File: src/rtl/exc_ctrl_pkg.sv
// Shared constants and types for the exception/interrupt commit controller:
// cp0 addresses, ExcCodes, Status/Cause field indices and FSM encoding.
package exc_ctrl_pkg;

    localparam logic [31:0] ENTRY_BEV1_DEF = 32'hBFC0_0380;
    localparam logic [31:0] ENTRY_BEV0_DEF = 32'h8000_0180;

    // cp0 addresses are {reg[4:0], sel[2:0]}
    localparam logic [7:0] CP0_STATUS = 8'h60;
    localparam logic [7:0] CP0_CAUSE  = 8'h68;
    localparam logic [7:0] CP0_EPC    = 8'h70;

    localparam logic [4:0] EXC_INT_DEF = 5'h00;
    localparam logic [4:0] EXC_ADEL    = 5'h04;
    localparam logic [4:0] EXC_ADES    = 5'h05;
    localparam logic [4:0] EXC_SYS     = 5'h08;
    localparam logic [4:0] EXC_BP      = 5'h09;
    localparam logic [4:0] EXC_RI      = 5'h0a;
    localparam logic [4:0] EXC_OV      = 5'h0c;

    localparam int unsigned ST_IE  = 0;
    localparam int unsigned ST_EXL = 1;
    localparam int unsigned ST_BEV = 22;
    localparam int unsigned IM_LO  = 8;
    localparam int unsigned IM_HI  = 15;

    typedef enum logic [1:0] {
        S_IDLE     = 2'd0,
        S_DRAIN    = 2'd1,
        S_COMMIT   = 2'd2,
        S_REDIRECT = 2'd3
    } state_e;

    typedef struct packed {
        logic [4:0]  excode;
        logic        bd;
        logic        eret;
        logic [31:0] epc;
        logic [31:0] badvaddr;
        logic [31:0] target;
    } cap_t;

    // A delay-slot instruction restarts at its branch.
    function automatic logic [31:0] restart_pc(input logic [31:0] pc, input logic bd);
        logic [31:0] r;
        if (bd) begin
            r = pc - 32'd4;
        end else begin
            r = pc;
        end
        return r;
    endfunction

endpackage

File: src/rtl/exc_ctrl_if.sv
// MEM-stage / cp0 / fetch-redirect signal bundle around exc_ctrl.
interface exc_ctrl_if;
    logic        mem_valid;
    logic [31:0] mem_pc;
    logic        mem_bd;
    logic        mem_ex;
    logic [4:0]  mem_excode;
    logic [31:0] mem_badvaddr;
    logic        mem_eret;
    logic        mem_mtc0;
    logic [7:0]  mem_mtc0_addr;
    logic        mem_busy;
    logic [31:0] cp0_status;
    logic [31:0] cp0_cause;
    logic [31:0] cp0_epc;
    logic        ex_valid;
    logic [4:0]  ex_excode;
    logic        ex_bd;
    logic [31:0] ex_epc;
    logic [31:0] ex_badvaddr;
    logic        ex_eret;
    logic        stall;
    logic        flush;
    logic        redirect_valid;
    logic [31:0] redirect_pc;

    modport slave (
        input  mem_valid, mem_pc, mem_bd, mem_ex, mem_excode, mem_badvaddr,
               mem_eret, mem_mtc0, mem_mtc0_addr, mem_busy,
               cp0_status, cp0_cause, cp0_epc,
        output ex_valid, ex_excode, ex_bd, ex_epc, ex_badvaddr, ex_eret,
               stall, flush, redirect_valid, redirect_pc
    );

    modport master (
        output mem_valid, mem_pc, mem_bd, mem_ex, mem_excode, mem_badvaddr,
               mem_eret, mem_mtc0, mem_mtc0_addr, mem_busy,
               cp0_status, cp0_cause, cp0_epc,
        input  ex_valid, ex_excode, ex_bd, ex_epc, ex_badvaddr, ex_eret,
               stall, flush, redirect_valid, redirect_pc
    );
endinterface

File: src/rtl/exc_ctrl_prio.sv
// Combinational interrupt qualification and interrupt > exception > eret
// arbitration; produces the take strobe and the selected ExcCode.
module exc_ctrl_prio
    import exc_ctrl_pkg::*;
#(
    parameter logic [4:0] EXC_INT = EXC_INT_DEF
) (
    input  logic        idle_i,
    input  logic        mem_valid_i,
    input  logic        mem_ex_i,
    input  logic [4:0]  mem_excode_i,
    input  logic        mem_eret_i,
    input  logic        mem_mtc0_i,
    input  logic [7:0]  mem_mtc0_addr_i,
    input  logic [31:0] cp0_status_i,
    input  logic [31:0] cp0_cause_i,
    output logic        take_o,
    output logic [4:0]  excode_o,
    output logic        eret_o
);

    logic int_block_s;
    logic int_req_s;

    // A Status/Cause write in flight makes the sampled values stale for one cycle.
    always_comb begin
        int_block_s = mem_mtc0_i &
                      ((mem_mtc0_addr_i == CP0_STATUS) | (mem_mtc0_addr_i == CP0_CAUSE));
        int_req_s   = (|(cp0_cause_i[IM_HI:IM_LO] & cp0_status_i[IM_HI:IM_LO])) &
                      cp0_status_i[ST_IE] & ~cp0_status_i[ST_EXL] & ~int_block_s;
        take_o      = idle_i & mem_valid_i & (int_req_s | mem_ex_i | mem_eret_i);
        if (int_req_s) begin
            excode_o = EXC_INT;
        end else begin
            excode_o = mem_excode_i;
        end
        eret_o      = ~int_req_s & ~mem_ex_i & mem_eret_i;
    end

endmodule

File: src/rtl/exc_ctrl.sv
// Exception/eret commit controller: capture on take, drain the data bus,
// pulse cp0 once, then flush and redirect fetch.
module exc_ctrl
    import exc_ctrl_pkg::*;
#(
    parameter logic [31:0] ENTRY_BEV1 = ENTRY_BEV1_DEF,
    parameter logic [31:0] ENTRY_BEV0 = ENTRY_BEV0_DEF,
    parameter logic [4:0]  EXC_INT    = EXC_INT_DEF
) (
    input  logic      clk,
    input  logic      resetn,
    exc_ctrl_if.slave bus
);

    state_e      state_q, state_d;
    cap_t        cap_q, cap_d;
    logic        take_s;
    logic [4:0]  sel_excode_s;
    logic        sel_eret_s;

    logic        ex_valid_q;
    logic [4:0]  ex_excode_q;
    logic        ex_bd_q;
    logic        ex_eret_q;
    logic [31:0] ex_epc_q;
    logic [31:0] ex_badvaddr_q;
    logic        flush_q;
    logic [31:0] redirect_pc_q;

    exc_ctrl_prio #(.EXC_INT(EXC_INT)) u_prio (
        .idle_i          (state_q == S_IDLE),
        .mem_valid_i     (bus.mem_valid),
        .mem_ex_i        (bus.mem_ex),
        .mem_excode_i    (bus.mem_excode),
        .mem_eret_i      (bus.mem_eret),
        .mem_mtc0_i      (bus.mem_mtc0),
        .mem_mtc0_addr_i (bus.mem_mtc0_addr),
        .cp0_status_i    (bus.cp0_status),
        .cp0_cause_i     (bus.cp0_cause),
        .take_o          (take_s),
        .excode_o        (sel_excode_s),
        .eret_o          (sel_eret_s)
    );

    // Next-state and capture selection.
    always_comb begin
        state_d = state_q;
        cap_d   = cap_q;
        case (state_q)
            S_IDLE: begin
                if (take_s) begin
                    cap_d.excode   = sel_excode_s;
                    cap_d.eret     = sel_eret_s;
                    cap_d.bd       = bus.mem_bd;
                    cap_d.epc      = restart_pc(bus.mem_pc, bus.mem_bd);
                    cap_d.badvaddr = bus.mem_badvaddr;
                    if (sel_eret_s) begin
                        cap_d.target = bus.cp0_epc;
                    end else if (bus.cp0_status[ST_BEV]) begin
                        cap_d.target = ENTRY_BEV1;
                    end else begin
                        cap_d.target = ENTRY_BEV0;
                    end
                    state_d = bus.mem_busy ? S_DRAIN : S_COMMIT;
                end else begin
                    state_d = S_IDLE;
                end
            end
            S_DRAIN: begin
                if (bus.mem_busy) begin
                    state_d = S_DRAIN;
                end else begin
                    state_d = S_COMMIT;
                end
            end
            S_COMMIT:   state_d = S_REDIRECT;
            S_REDIRECT: state_d = S_IDLE;
            default:    state_d = S_IDLE;
        endcase
    end

    // State, capture and output registers; outputs are decoded from the next state.
    always_ff @(posedge clk or negedge resetn) begin
        if (!resetn) begin
            state_q       <= S_IDLE;
            cap_q         <= '0;
            ex_valid_q    <= 1'b0;
            ex_excode_q   <= 5'd0;
            ex_bd_q       <= 1'b0;
            ex_eret_q     <= 1'b0;
            ex_epc_q      <= 32'd0;
            ex_badvaddr_q <= 32'd0;
            flush_q       <= 1'b0;
            redirect_pc_q <= 32'd0;
        end else begin
            state_q    <= state_d;
            cap_q      <= cap_d;
            ex_valid_q <= (state_d == S_COMMIT);
            flush_q    <= (state_d == S_REDIRECT);
            if (state_d == S_COMMIT) begin
                ex_excode_q   <= cap_d.excode;
                ex_bd_q       <= cap_d.bd;
                ex_eret_q     <= cap_d.eret;
                ex_epc_q      <= cap_d.epc;
                ex_badvaddr_q <= cap_d.badvaddr;
            end else begin
                ex_excode_q   <= 5'd0;
                ex_bd_q       <= 1'b0;
                ex_eret_q     <= 1'b0;
                ex_epc_q      <= 32'd0;
                ex_badvaddr_q <= 32'd0;
            end
            if (state_d == S_REDIRECT) begin
                redirect_pc_q <= cap_d.target;
            end else begin
                redirect_pc_q <= 32'd0;
            end
        end
    end

    assign bus.stall          = take_s | (state_q == S_DRAIN) | (state_q == S_COMMIT);
    assign bus.ex_valid       = ex_valid_q;
    assign bus.ex_excode      = ex_excode_q;
    assign bus.ex_bd          = ex_bd_q;
    assign bus.ex_eret        = ex_eret_q;
    assign bus.ex_epc         = ex_epc_q;
    assign bus.ex_badvaddr    = ex_badvaddr_q;
    assign bus.flush          = flush_q;
    assign bus.redirect_valid = flush_q;
    assign bus.redirect_pc    = redirect_pc_q;

endmodule

File: src/flat_wrapper.sv
// flat-port wrapper written by rule: the top's interface ports become plain ports
module exc_ctrl_flat import exc_ctrl_pkg::*;
#(
    parameter logic [31:0] ENTRY_BEV1 = ENTRY_BEV1_DEF,
    parameter logic [31:0] ENTRY_BEV0 = ENTRY_BEV0_DEF,
    parameter logic [4:0]  EXC_INT    = EXC_INT_DEF
)
  (clk, resetn, bus_mem_valid, bus_mem_pc, bus_mem_bd, bus_mem_ex, bus_mem_excode, bus_mem_badvaddr, bus_mem_eret, bus_mem_mtc0, bus_mem_mtc0_addr, bus_mem_busy, bus_cp0_status, bus_cp0_cause, bus_cp0_epc, bus_ex_valid, bus_ex_excode, bus_ex_bd, bus_ex_epc, bus_ex_badvaddr, bus_ex_eret, bus_stall, bus_flush, bus_redirect_valid, bus_redirect_pc);
  exc_ctrl_if bus_i ();
  input  logic clk;
  input  logic resetn;
  input wire logic [$bits(bus_i.mem_valid)-1:0] bus_mem_valid;
  input wire logic [$bits(bus_i.mem_pc)-1:0] bus_mem_pc;
  input wire logic [$bits(bus_i.mem_bd)-1:0] bus_mem_bd;
  input wire logic [$bits(bus_i.mem_ex)-1:0] bus_mem_ex;
  input wire logic [$bits(bus_i.mem_excode)-1:0] bus_mem_excode;
  input wire logic [$bits(bus_i.mem_badvaddr)-1:0] bus_mem_badvaddr;
  input wire logic [$bits(bus_i.mem_eret)-1:0] bus_mem_eret;
  input wire logic [$bits(bus_i.mem_mtc0)-1:0] bus_mem_mtc0;
  input wire logic [$bits(bus_i.mem_mtc0_addr)-1:0] bus_mem_mtc0_addr;
  input wire logic [$bits(bus_i.mem_busy)-1:0] bus_mem_busy;
  input wire logic [$bits(bus_i.cp0_status)-1:0] bus_cp0_status;
  input wire logic [$bits(bus_i.cp0_cause)-1:0] bus_cp0_cause;
  input wire logic [$bits(bus_i.cp0_epc)-1:0] bus_cp0_epc;
  output wire logic [$bits(bus_i.ex_valid)-1:0] bus_ex_valid;
  output wire logic [$bits(bus_i.ex_excode)-1:0] bus_ex_excode;
  output wire logic [$bits(bus_i.ex_bd)-1:0] bus_ex_bd;
  output wire logic [$bits(bus_i.ex_epc)-1:0] bus_ex_epc;
  output wire logic [$bits(bus_i.ex_badvaddr)-1:0] bus_ex_badvaddr;
  output wire logic [$bits(bus_i.ex_eret)-1:0] bus_ex_eret;
  output wire logic [$bits(bus_i.stall)-1:0] bus_stall;
  output wire logic [$bits(bus_i.flush)-1:0] bus_flush;
  output wire logic [$bits(bus_i.redirect_valid)-1:0] bus_redirect_valid;
  output wire logic [$bits(bus_i.redirect_pc)-1:0] bus_redirect_pc;
  assign bus_i.mem_valid = bus_mem_valid;
  assign bus_i.mem_pc = bus_mem_pc;
  assign bus_i.mem_bd = bus_mem_bd;
  assign bus_i.mem_ex = bus_mem_ex;
  assign bus_i.mem_excode = bus_mem_excode;
  assign bus_i.mem_badvaddr = bus_mem_badvaddr;
  assign bus_i.mem_eret = bus_mem_eret;
  assign bus_i.mem_mtc0 = bus_mem_mtc0;
  assign bus_i.mem_mtc0_addr = bus_mem_mtc0_addr;
  assign bus_i.mem_busy = bus_mem_busy;
  assign bus_i.cp0_status = bus_cp0_status;
  assign bus_i.cp0_cause = bus_cp0_cause;
  assign bus_i.cp0_epc = bus_cp0_epc;
  assign bus_ex_valid = bus_i.ex_valid;
  assign bus_ex_excode = bus_i.ex_excode;
  assign bus_ex_bd = bus_i.ex_bd;
  assign bus_ex_epc = bus_i.ex_epc;
  assign bus_ex_badvaddr = bus_i.ex_badvaddr;
  assign bus_ex_eret = bus_i.ex_eret;
  assign bus_stall = bus_i.stall;
  assign bus_flush = bus_i.flush;
  assign bus_redirect_valid = bus_i.redirect_valid;
  assign bus_redirect_pc = bus_i.redirect_pc;
  exc_ctrl #(.ENTRY_BEV1(ENTRY_BEV1), .ENTRY_BEV0(ENTRY_BEV0), .EXC_INT(EXC_INT)) u_core (.clk(clk), .resetn(resetn), .bus(bus_i));
endmodule
File: config.mk
export PLATFORM = ihp-sg13g2
export DESIGN_NAME = exc_ctrl_flat
export DESIGN_NICKNAME = d
export VERILOG_FILES = /design/src/rtl/exc_ctrl_pkg.sv /design/src/rtl/exc_ctrl_if.sv /design/src/rtl/exc_ctrl_prio.sv /design/src/rtl/exc_ctrl.sv /design/src/flat_wrapper.sv
export SDC_FILE = /design/constraint.sdc
export NUM_CORES = 1
export LEC_CHECK = 0
export BUFFER_PORTS_ARGS = -buffer_cell sg13g2_buf_2
export CAP_MARGIN = 10
export CORE_ASPECT_RATIO = 1.1
export CORE_MARGIN = 20
export CORE_UTILIZATION = 56
export CTS_BUF_LIST = sg13g2_buf_4
export CTS_CLUSTER_SIZE = 8
export DETAILED_ROUTE_END_ITERATION = 10
export GPL_ROUTABILITY_DRIVEN = 1
export GPL_TIMING_DRIVEN = 1
export PLACE_DENSITY = 0.94
export SYNTH_ARGS = -nofsm -noshare
export SYNTH_HDL_FRONTEND = slang
export SYNTH_SLANG_ARGS = --single-unit
File: constraint.sdc
create_clock -name clk -period 3.69 [get_ports clk]
set_clock_uncertainty 0.15 [all_clocks]
set_input_delay 0.1845 -clock clk [delete_from_list [all_inputs] [get_ports clk]]
set_output_delay 0.1845 -clock clk [all_outputs]
set_load 0.01 [all_outputs]
==> impl_metrics.yaml, run 1 <==
grt:
  first_pass_grt_wire_length_mm: 51.2
  overflow: 0
  first_global_vias: 6481
  antenna_found_initial: 0
  pin_count_of_the_biggest_net_entering_global_routing: 9
  global_route.usage.total_pct: 11.0
yosys:
  synth.ff_latch_count: 210
  synth_flop_cell: "sg13g2_dfrbpq_1"
  synth_sequential_area_ratio_pct: 69.4
  synth_fp_nets: 823
  synth.distinct_cells: 31
  synthesis.area_mm2: 0.0148
  netlist_instances: 642
  yosysWarnings: 1
  syn-mean-instance-area_um2: 23.1
routing:
  metal3RoutedLength_mm: 12.2
  drt_pass_1_iters: 4
  metal4_wirelength_mm: 1.85
  metal2Wirelength_mm: 20.6
  routed_via_density: 6.03
  routed_wl_mm: 34.7
  via_count: 6529
  remaining_drc_errors: 0
  drt-initial-drc-count: 476
  antenna_violating_nets_post_route: 0
  post_dr_wirelength_cell_um: 32.0
die:
  chipHeight_um: 211
  total_core_area_mm2: 0.0257
  pin_count: 288
  die_area_mm2: 0.0411
  taps: 0
  die-width_um: 195
  num_rows: 44
  initial_utilization_pct: 57.6
pwr:
  irDropWorstVdd_uv: 3510
  cellLeakagePower_nw: 563
  power.density_cell_area_mw_per_mm2: 336
critical_path:
  reg2reg_setup_slack_ns: 1.43
  regToRegEndpoint: "u_core.cap_q[9]$_DFF_PN0_"
  arrival_ns: 2.36
  criticalPathCategory: "flip-flop to flip-flop"
  r2r-start: "u_core.state_q[0]$_DFF_PN0_"
  worst-path-buf-inv: 3
  cp_top_family: "buffers and inverters"
  critical_path_peak_fanout: 8
  crit_path_cell_trace: "nor2_1 -> nand2_1 -> a21oi_1 -> buf_1 -> buf_1 -> nor2_1 -> nor3_1 -> dlygate4sd3_1"
  cp_slowest_stage_delay_ns: 0.42
  critPathCaptureType: "flip-flop"
  start_kind: "flip-flop"
  rr_worst_depth: 8
  worst_endpoint_required_time_ns: 3.79
  timing.critical_path.slowest_stage_cell: "sg13g2_a21oi_1"
placed_design:
  dp_cells: 923
  routabilityCongestion: 0.573
  placement.io_buffers: 241
  total_half_perimeter_wirelength_after_legalization_and_detailed_placement_mm: 23.1
timing:
  rsz0062_at_grt: "no"
  endpoints_failing_setup: 0
  fin_crit_sh_pct: 61.1
  final_count_of_hold_timing_violations: 0
  setup_tns_ns: 0
  fanout_violations: 0
  worstMarginPinSlew_ns: 0.480
  relSlewSlack_pct: 80.9
  slew_viol_final: 0
  timing.fmax_mhz: 443
  layout_min_cycle_time_ns: 2.26
cells_and_area:
  multi_input_area_mm2: 0.00405
  finalNonFillerCells: 1083
  antenna_cells: 0
  seqCellArea_mm2: 0.0103
  design.final.nets: 1247
  layout_common_cells: "242 x sg13g2_buf_2, 210 x sg13g2_dfrbpq_1, 100 x sg13g2_dlygate4sd3_1"
  most_common_cell_after_layout_fill_and_taps_aside: "sg13g2_buf_2"
  fillCellCount: 902
  areaGrowthSynthToFinish_pct: 32.2
  drive_gt1_share_pct: 27.9
clocking:
  postCtsResizedCells: 0
  clk_pin_slew_worst_paths_ns: 0.05
  cts-htree-levels: 3
  cts-root-to-sink-buffers: 3
  cts_buf_count: 41
  cts_tree: "built"
  clkLatencyLatePin_ns: 0.35
  cts.sink_count: 210
  cts_root_buf: "sg13g2_buf_4"
  post_cts.repair.setup_buffers: 0
hold_path:
  hold_path_depth: 4
  worstHoldStart: "bus_mem_pc[10]"
  min_path_type: "input pin to flip-flop"
  hold-path-endpoint: "u_core.cap_q[74]$_DFF_PN0_"
run:
  max_cap_viol_count: 0
run_status:
  outcome: "complete, no violations"
## tightest hold or removal path: cells and delay by family
kind | cells | cell delay, ns
compound gates | 3 | 0.24
buf+inv | 1 | 0.07
## Yosys cell counts, types with 2 or more instances
cell type | number | area (um^2)
sg13g2_dfrbpq_1 | 210 | 10300
sg13g2_and2_1 | 94 | 853
sg13g2_nor2_1 | 60 | 435
sg13g2_mux2_1 | 54 | 980
sg13g2_nor3_1 | 33 | 299
sg13g2_inv_1 | 30 | 163
sg13g2_a22oi_1 | 24 | 260
sg13g2_buf_2 | 19 | 172
sg13g2_xor2_1 | 15 | 218
sg13g2_nor2b_1 | 13 | 118
sg13g2_buf_1 | 12 | 87.1
sg13g2_nand2b_1 | 10 | 90.7
sg13g2_nor4_1 | 9 | 98.0
sg13g2_a21oi_1 | 7 | 63.5
sg13g2_a21o_1 | 5 | 63.5
sg13g2_nand2_1 | 5 | 36.3
sg13g2_nor3_2 | 5 | 81.6
sg13g2_nor4_2 | 5 | 109
sg13g2_o21ai_1 | 5 | 45.4
sg13g2_xnor2_1 | 5 | 72.6
sg13g2_nand4_1 | 4 | 43.5
sg13g2_nand3b_1 | 3 | 38.1
sg13g2_a221oi_1 | 2 | 29.0
sg13g2_and4_1 | 2 | 29.0
sg13g2_buf_4 | 2 | 29.0
sg13g2_nand3_1 | 2 | 18.1
sg13g2_or2_1 | 2 | 18.1
sg13g2_or3_1 | 2 | 25.4
## layout make-up
class                   instances  area share, %
flip-flops and latches        210           52.5
repair buffers                415           22.3
multi-input cells             368           20.7
clock buffers                  41           3.04
inverters                      30          0.834
clock inverters                19          0.649
## flip-flops by register name, summed over array words and instances, names as in the netlist
signal,flops
u_core.state_q,2
u_core.bus.flush,1
u_core.cap_q,103
u_core.bus.ex_excode,5
u_core.bus.ex_badvaddr,32
u_core.bus.redirect_pc,32
u_core.bus.ex_bd,1
u_core.bus.ex_eret,1
u_core.bus.ex_valid,1
u_core.bus.ex_epc,32
## stage by stage
step           setup WS (ns)  cell area, um^2  utilization [%]  total power, mW  hold WS (ns)
2_1_floorplan           2.25            14800                -             5.01         0.105
3_3_place_gp            1.39            17200             67.0             5.46         0.107
3_5_place_dp            1.37            17200             67.0             5.53         0.112
4_1_cts                 1.58            19600             76.1             6.52      0.000133
5_1_grt                 1.31            19600             76.2             6.83       0.00737
6_report                1.43            19600             76.2             6.58       0.00632
## where the power goes
part           total (mW)  switching, mW  internal (mW)
clock network       0.963          0.529          0.433
registers            4.33          0.181           4.15
logic                1.29          0.647          0.641
total                6.58           1.36           5.23
## kinds of logic after synthesis
kind of cell | after synthesis | synth area share (%)
compound gates | 43 | 3.12
xor+xnor | 20 | 1.96
buf+inv | 64 | 3.21
flops | 210 | 69.4
mux | 54 | 6.61
simple gates | 251 | 15.7
## how the worst max path moves through the flow
stage	slack, ns	from	end	cells after the start
after floorplan	2.25	bus_cp0_status[15]	bus_stall	9
after global placement	1.39	bus_cp0_status[15]	u_core.bus.ex_epc[28]$_DFF_PN0_	10
after detailed placement	1.37	bus_cp0_status[15]	u_core.bus.ex_epc[29]$_DFF_PN0_	10
after CTS	1.58	u_core.state_q[0]$_DFF_PN0_	u_core.cap_q[9]$_DFF_PN0_	8
after global routing	1.31	u_core.state_q[0]$_DFF_PN0_	u_core.cap_q[9]$_DFF_PN0_	8
final	1.43	u_core.state_q[0]$_DFF_PN0_	u_core.cap_q[9]$_DFF_PN0_	8
## routing by layer
| metal | share of wire, % | track usage (%) | up-vias |
|---|---|---|---|
| Metal5 | 0 | 0 | - |
| Metal4 | 5.3 | 0.777 | 0 |
| Metal3 | 35 | 13.5 | 248 |
| Metal2 | 59 | 31.9 | 3108 |
| Metal1 | - | - | 3173 |
## timing repair
| action | in CTS | in global routing |
|---|---|---|
| hold endpoints to repair | 142 | 2 |
| setup endpoints to repair | 0 | 0 |
| hold buffers | 99 | 1 |
(Power assumes the default switching activity.)
==> run 2, diff against run 1 <==
Settings changed: CORE_UTILIZATION 56 to 47, PLACE_DENSITY 0.94 to 0.84.
Clock period 3.69 ns to 1.94 ns, I/O delays scaled along.
==> impl_metrics.yaml, run 2 (synthesized netlist as in run 1, its figures left out) <==
die:
  die_area_mm2: 0.0473
  initial_utilization_pct: 48.3
  pin_count: 288
  chipHeight_um: 226
  die-width_um: 209
  total_core_area_mm2: 0.0307
  taps: 0
  num_rows: 48
cells_and_area:
  max_flop_register: "u_core.cap_q"
  postLayoutCellArea_mm2: 0.0203
  multi_input_area_mm2: 0.00408
  antenna_cells: 0
  design.final.nets: 1290
  fillCellCount: 1321
  layout_common_cells: "249 x sg13g2_buf_2, 210 x sg13g2_dfrbpq_1, 124 x sg13g2_dlygate4sd3_1"
  areaGrowthSynthToFinish_pct: 37.0
  seqCellArea_mm2: 0.0103
  drive_gt1_share_pct: 28.6
  most_common_cell_after_layout_fill_and_taps_aside: "sg13g2_buf_2"
  largest_register_ff_count: 103
clocking:
  cts_tree: "built"
  cts_buf_count: 43
  cts.sink_count: 210
  cts-htree-levels: 3
  cts_root_buf: "sg13g2_buf_4"
  cts-root-to-sink-buffers: 3
  clkLatencyLatePin_ns: 0.37
  clk_pin_slew_worst_paths_ns: 0.05
routing:
  antenna_violating_nets_post_route: 0
  remaining_drc_errors: 0
  routed_wl_mm: 34.2
  drt_pass_1_iters: 5
  routed_via_density: 5.65
  post_dr_wirelength_cell_um: 30.4
  drt-initial-drc-count: 354
  via_count: 6369
timing:
  fin_crit_sh_pct: 97.4
  slew_viol_final: 0
  relSlewSlack_pct: 87.0
  rsz0062_at_grt: "no"
  timing.fmax_mhz: 529
  layout_min_cycle_time_ns: 1.89
  fanout_violations: 0
  setup_tns_ns: 0
  final_count_of_hold_timing_violations: 0
  worstMarginPinSlew_ns: 0.326
  endpoints_failing_setup: 0
critical_path:
  worst_endpoint_required_time_ns: 2.05
  arrival_ns: 1.99
  r2r-start: "u_core.state_q[0]$_DFF_PN0_"
  critical_path_peak_fanout: 8
  timing.critical_path.from: "bus_mem_pc[2]"
  reg2reg_setup_slack_ns: 0.26
  rr_worst_depth: 8
  critPathCaptureType: "flip-flop"
  criticalPathCategory: "input pin to flip-flop"
  regToRegEndpoint: "u_core.cap_q[9]$_DFF_PN0_"
  start_kind: "input pin"
grt:
  first_pass_grt_wire_length_mm: 50.9
  pin_count_of_the_biggest_net_entering_global_routing: 9
  overflow: 0
  global_route.usage.total_pct: 9.49
  first_global_vias: 6590
  antenna_found_initial: 0
pwr:
  power.density_cell_area_mw_per_mm2: 626
  irDropWorstVdd_uv: 12900
  cellLeakagePower_nw: 827
placed_design:
  total_half_perimeter_wirelength_after_legalization_and_detailed_placement_mm: 23.6
  placement.io_buffers: 241
  placement_cell_area_mm2: 0.0174
  routabilityCongestion: 0.561
hold_path:
  hold_path_depth: 4
  min_path_type: "input pin to flip-flop"
  worstHoldStart: "bus_mem_ex"
  hold-path-endpoint: "u_core.cap_q[74]$_DFF_PN0_"
run_status:
  outcome: "complete, no violations"
run:
  max_cap_viol_count: 0
## run 2: cell count changes in the layout (fill, tap and decap cells not counted), moves of 4 or more
cell	before	now
sg13g2_buf_4	41	51
sg13g2_buf_2	242	249
sg13g2_buf_1	73	77
sg13g2_buf_8	0	4
sg13g2_dlygate4sd3_1	100	124
## run 2: worst max-delay path: stages
cell and delay [ns]:
sg13g2_dlygate4sd3_1 0.38, sg13g2_buf_2 0.09, sg13g2_nand2b_2 0.15, sg13g2_nand3b_1 0.14
sg13g2_buf_4 0.11, sg13g2_buf_1 0.14, sg13g2_or3_1 0.20, sg13g2_xnor2_1 0.11
sg13g2_dlygate4sd3_1 0.38, sg13g2_mux2_1 0.12, sg13g2_and2_1 0.07
## run 2: power by group
part | switching [mW] | internal (mW) | total, mW
Combinational | 1.22 | 1.32 | 2.54
Sequential | 0.326 | 7.90 | 8.23
Clock | 0.988 | 0.953 | 1.94
Total | 2.53 | 10.2 | 12.7
## run 2: cell type report
cell class	count	area share (%)
inverters	30	0.805
repair buffers	456	24.5
clock inverters	14	0.420
multi-input cells	368	20.1
flip-flops and latches	210	50.7
clock buffers	49	3.50
## run 2: worst max-delay path by stage
stage / to / slack [ns] / depth (start not counted)
finish: u_core.bus.ex_epc[11]$_DFF_PN0_ / 0.05 / 11
global route: u_core.bus.ex_epc[30]$_DFF_PN0_ / 0.007 / 9
CTS: u_core.cap_q[89]$_DFF_PN0_ / 0.02 / 10
detailed placement: u_core.bus.ex_epc[2]$_DFF_PN0_ / 0.24 / 10
global placement: u_core.bus.ex_epc[8]$_DFF_PN0_ / 0.27 / 10
floorplan: u_core.bus.ex_epc[31]$_DFF_PN0_ / 0.64 / 6
## run 2: metrics by stage
step	power, mW	setup WS (ns)	instances	hold WS, ns	util, %
after floorplan	9.52	0.638	642	0.0440	-
after global placement	10.5	0.266	939	0.109	56.9
after detailed placement	10.6	0.243	939	0.109	56.9
after CTS	12.7	0.0220	1126	0.00373	66.1
after global routing	13.2	0.00678	1127	0.00711	66.2
final	12.7	0.0507	1127	0.0177	66.2
## run 2: what timing repair did
item                                   CTS  global route
endpoints found under the hold margin  183             0
setup buffers                            0             1
setup endpoints to repair                0            15
resized for setup                        0             3
hold buffers                           124             0
## run 2: layer usage
layer / vias to the layer above / GRT usage [%] / routed length [um]
Metal5: - / 0 / 0
Metal3: 185 / 11.5 / 11800
Metal1: 3252 / - / -
Metal2: 2932 / 28.0 / 20800
Metal4: 0 / 0.650 / 1630
==> run 3, diff against run 2 <==
Settings changed: CORE_UTILIZATION 47 to 30, PLACE_DENSITY 0.84 to 0.59.
==> impl_metrics.yaml, run 3 (synthesized netlist as in run 1, its figures left out) <==
pwr:
  irDropWorstVdd_uv: 4560
  power.share.clock_pct: 15.8
  netSwitchingFraction_pct: 19.5
  cellLeakagePower_nw: 1870
  pwr-share-comb_pct: 19.8
  p_int_mw: 10.2
  power.density_cell_area_mw_per_mm2: 622
  power.share.sequential_pct: 64.4
  total_switching_power_mw: 2.48
hold_path:
  min_path_type: "input pin to flip-flop"
  hold_path_depth: 5
timing:
  endpoints_failing_setup: 0
  final_count_of_hold_timing_violations: 0
  fin_crit_sh_pct: 97.8
  setup_tns_ns: 0
  slew_viol_final: 0
  relSlewSlack_pct: 88.9
  worstMarginPinSlew_ns: 0.279
  postLayoutSetupSlackWorst_ns: 0.0421
  layout_min_cycle_time_ns: 1.90
  fanout_violations: 0
  timing.fmax_mhz: 527
  rsz0062_at_grt: "no"
  fin_hold_ws_ns: 0.0747
cells_and_area:
  design.final.nets: 1297
  largest_register_ff_count: 103
  drive_gt1_share_pct: 29.1
  postLayoutCellArea_mm2: 0.0204
  antenna_cells: 0
  most_common_cell_after_layout_fill_and_taps_aside: "sg13g2_buf_2"
  finalNonFillerCells: 1140
  seqCellArea_mm2: 0.0103
  fillCellCount: 2841
  max_flop_register: "u_core.cap_q"
  areaGrowthSynthToFinish_pct: 37.9
  multi_input_area_mm2: 0.00407
  layout_common_cells: "256 x sg13g2_buf_2, 210 x sg13g2_dfrbpq_1, 130 x sg13g2_dlygate4sd3_1"
critical_path:
  criticalPathCategory: "input pin to flip-flop"
  rr_worst_depth: 9
  critPathCaptureType: "flip-flop"
  arrival_ns: 2.01
  start_kind: "input pin"
  critical_path_peak_fanout: 7
  worst_endpoint_required_time_ns: 2.05
clocking:
  clk_pin_slew_worst_paths_ns: 0.04
  cts-root-to-sink-buffers: 3
  cts_root_buf: "sg13g2_buf_4"
  cts_buf_count: 45
  cts-htree-levels: 3
  cts_tree: "built"
  post_cts.repair.setup_buffers: 0
  cts.sink_count: 210
  clkLatencyLatePin_ns: 0.38
routing:
  post_dr_wirelength_cell_um: 29.4
  drt_pass_1_iters: 4
  antenna_violating_nets_post_route: 0
  routed_via_density: 5.27
  routed_wl_mm: 33.5
  remaining_drc_errors: 0
  via_count: 6006
  drt-initial-drc-count: 194
placed_design:
  routabilityCongestion: 0.522
  post-place-ws_ns: 0.185
  dp_cells: 939
  placement_cell_area_mm2: 0.0174
  placement.io_buffers: 241
  total_half_perimeter_wirelength_after_legalization_and_detailed_placement_mm: 25.2
run:
  max_cap_viol_count: 0
grt:
  global_route.usage.total_pct: 6.37
  pin_count_of_the_biggest_net_entering_global_routing: 9
  antenna_found_initial: 0
  first_pass_grt_wire_length_mm: 49.4
  first_global_vias: 6654
  overflow: 0
die:
  num_rows: 60
  die_area_mm2: 0.0688
  total_core_area_mm2: 0.0480
  taps: 0
  die-width_um: 252
  initial_utilization_pct: 30.9
  pin_count: 288
  chipHeight_um: 273
run_status:
  outcome: "complete, no violations"
## run 3: changes by cell type in the layout (fill, tap and decap cells not counted), moves of 4 or more
| cell | previous run | this run |
|---|---|---|
| sg13g2_buf_2 | 249 | 256 |
| sg13g2_inv_2 | 2 | 6 |
| sg13g2_inv_1 | 41 | 46 |
| sg13g2_dlygate4sd3_1 | 124 | 130 |
| sg13g2_buf_1 | 77 | 68 |
## run 3: critical path: stages
cell and delay [ns]:
sg13g2_dlygate4sd3_1 0.37, sg13g2_buf_2 0.09, sg13g2_nand2b_2 0.14, sg13g2_nand3b_1 0.12
sg13g2_buf_2 0.14, sg13g2_buf_1 0.15, sg13g2_or3_1 0.22, sg13g2_xnor2_1 0.11
sg13g2_dlygate4sd3_1 0.38, sg13g2_mux2_1 0.13, sg13g2_and2_1 0.07
## run 3: final timing paths
| path | end | slack, ns | startpoint |
|---|---|---|---|
| worst max-delay path | u_core.bus.ex_epc[11]$_DFF_PN0_ | 0.04 | bus_mem_pc[2] |
| min in group asynchronous | u_core.bus.ex_epc[25]$_DFF_PN0_ | 0.35 | resetn |
| worst max register to register | u_core.cap_q[22]$_DFF_PN0_ | 0.17 | u_core.state_q[0]$_DFF_PN0_ |
| max in group asynchronous | u_core.cap_q[6]$_DFF_PN0_ | 0.81 | resetn |
| worst min-delay path | u_core.cap_q[29]$_DFF_PN0_ | 0.07 | bus_cp0_status[22] |
| worst min register to register | u_core.bus.redirect_pc[20]$_DFF_PN0_ | 0.12 | u_core.cap_q[20]$_DFF_PN0_ |
## run 3: layer usage
metal   up-vias  routed length, um  global-route usage, %
Metal3       36              14000                   9.52
Metal2     2691              19200                   16.5
Metal5        -                  0                      0
Metal1     3279                  -                      -
Metal4        0                303                  0.171
## run 3: layout make-up
type	count	share of cell area, %
clock buffer	49	3.48
clock inverter	22	0.639
inverter	30	0.799
multi-input combinational	368	19.9
sequential	210	50.3
timing repair buffer	461	24.8
## run 3: power groups by stage
stage	registers (mW)	clock network, mW	logic, mW
after floorplan	8.30	0	1.22
after global placement	8.25	0	2.29
after detailed placement	8.27	0	2.31
after CTS	8.20	2.06	2.56
after global routing	8.28	2.25	2.79
final	8.19	2.01	2.52
## run 3: timing repair
item                                   CTS  global route
setup endpoints to repair                0            10
hold buffers                           130             0
gates resized for setup                  0             5
endpoints found under the hold margin  177             0
## run 3: metrics by stage
| step | total power, mW | utilization [%] |
|---|---|---|
| floorplan | 9.52 | - |
| global route | 13.3 | 42.6 |
| global placement | 10.5 | 36.3 |
| CTS | 12.8 | 42.5 |
| finish | 12.7 | 42.6 |
| detailed placement | 10.6 | 36.3 |
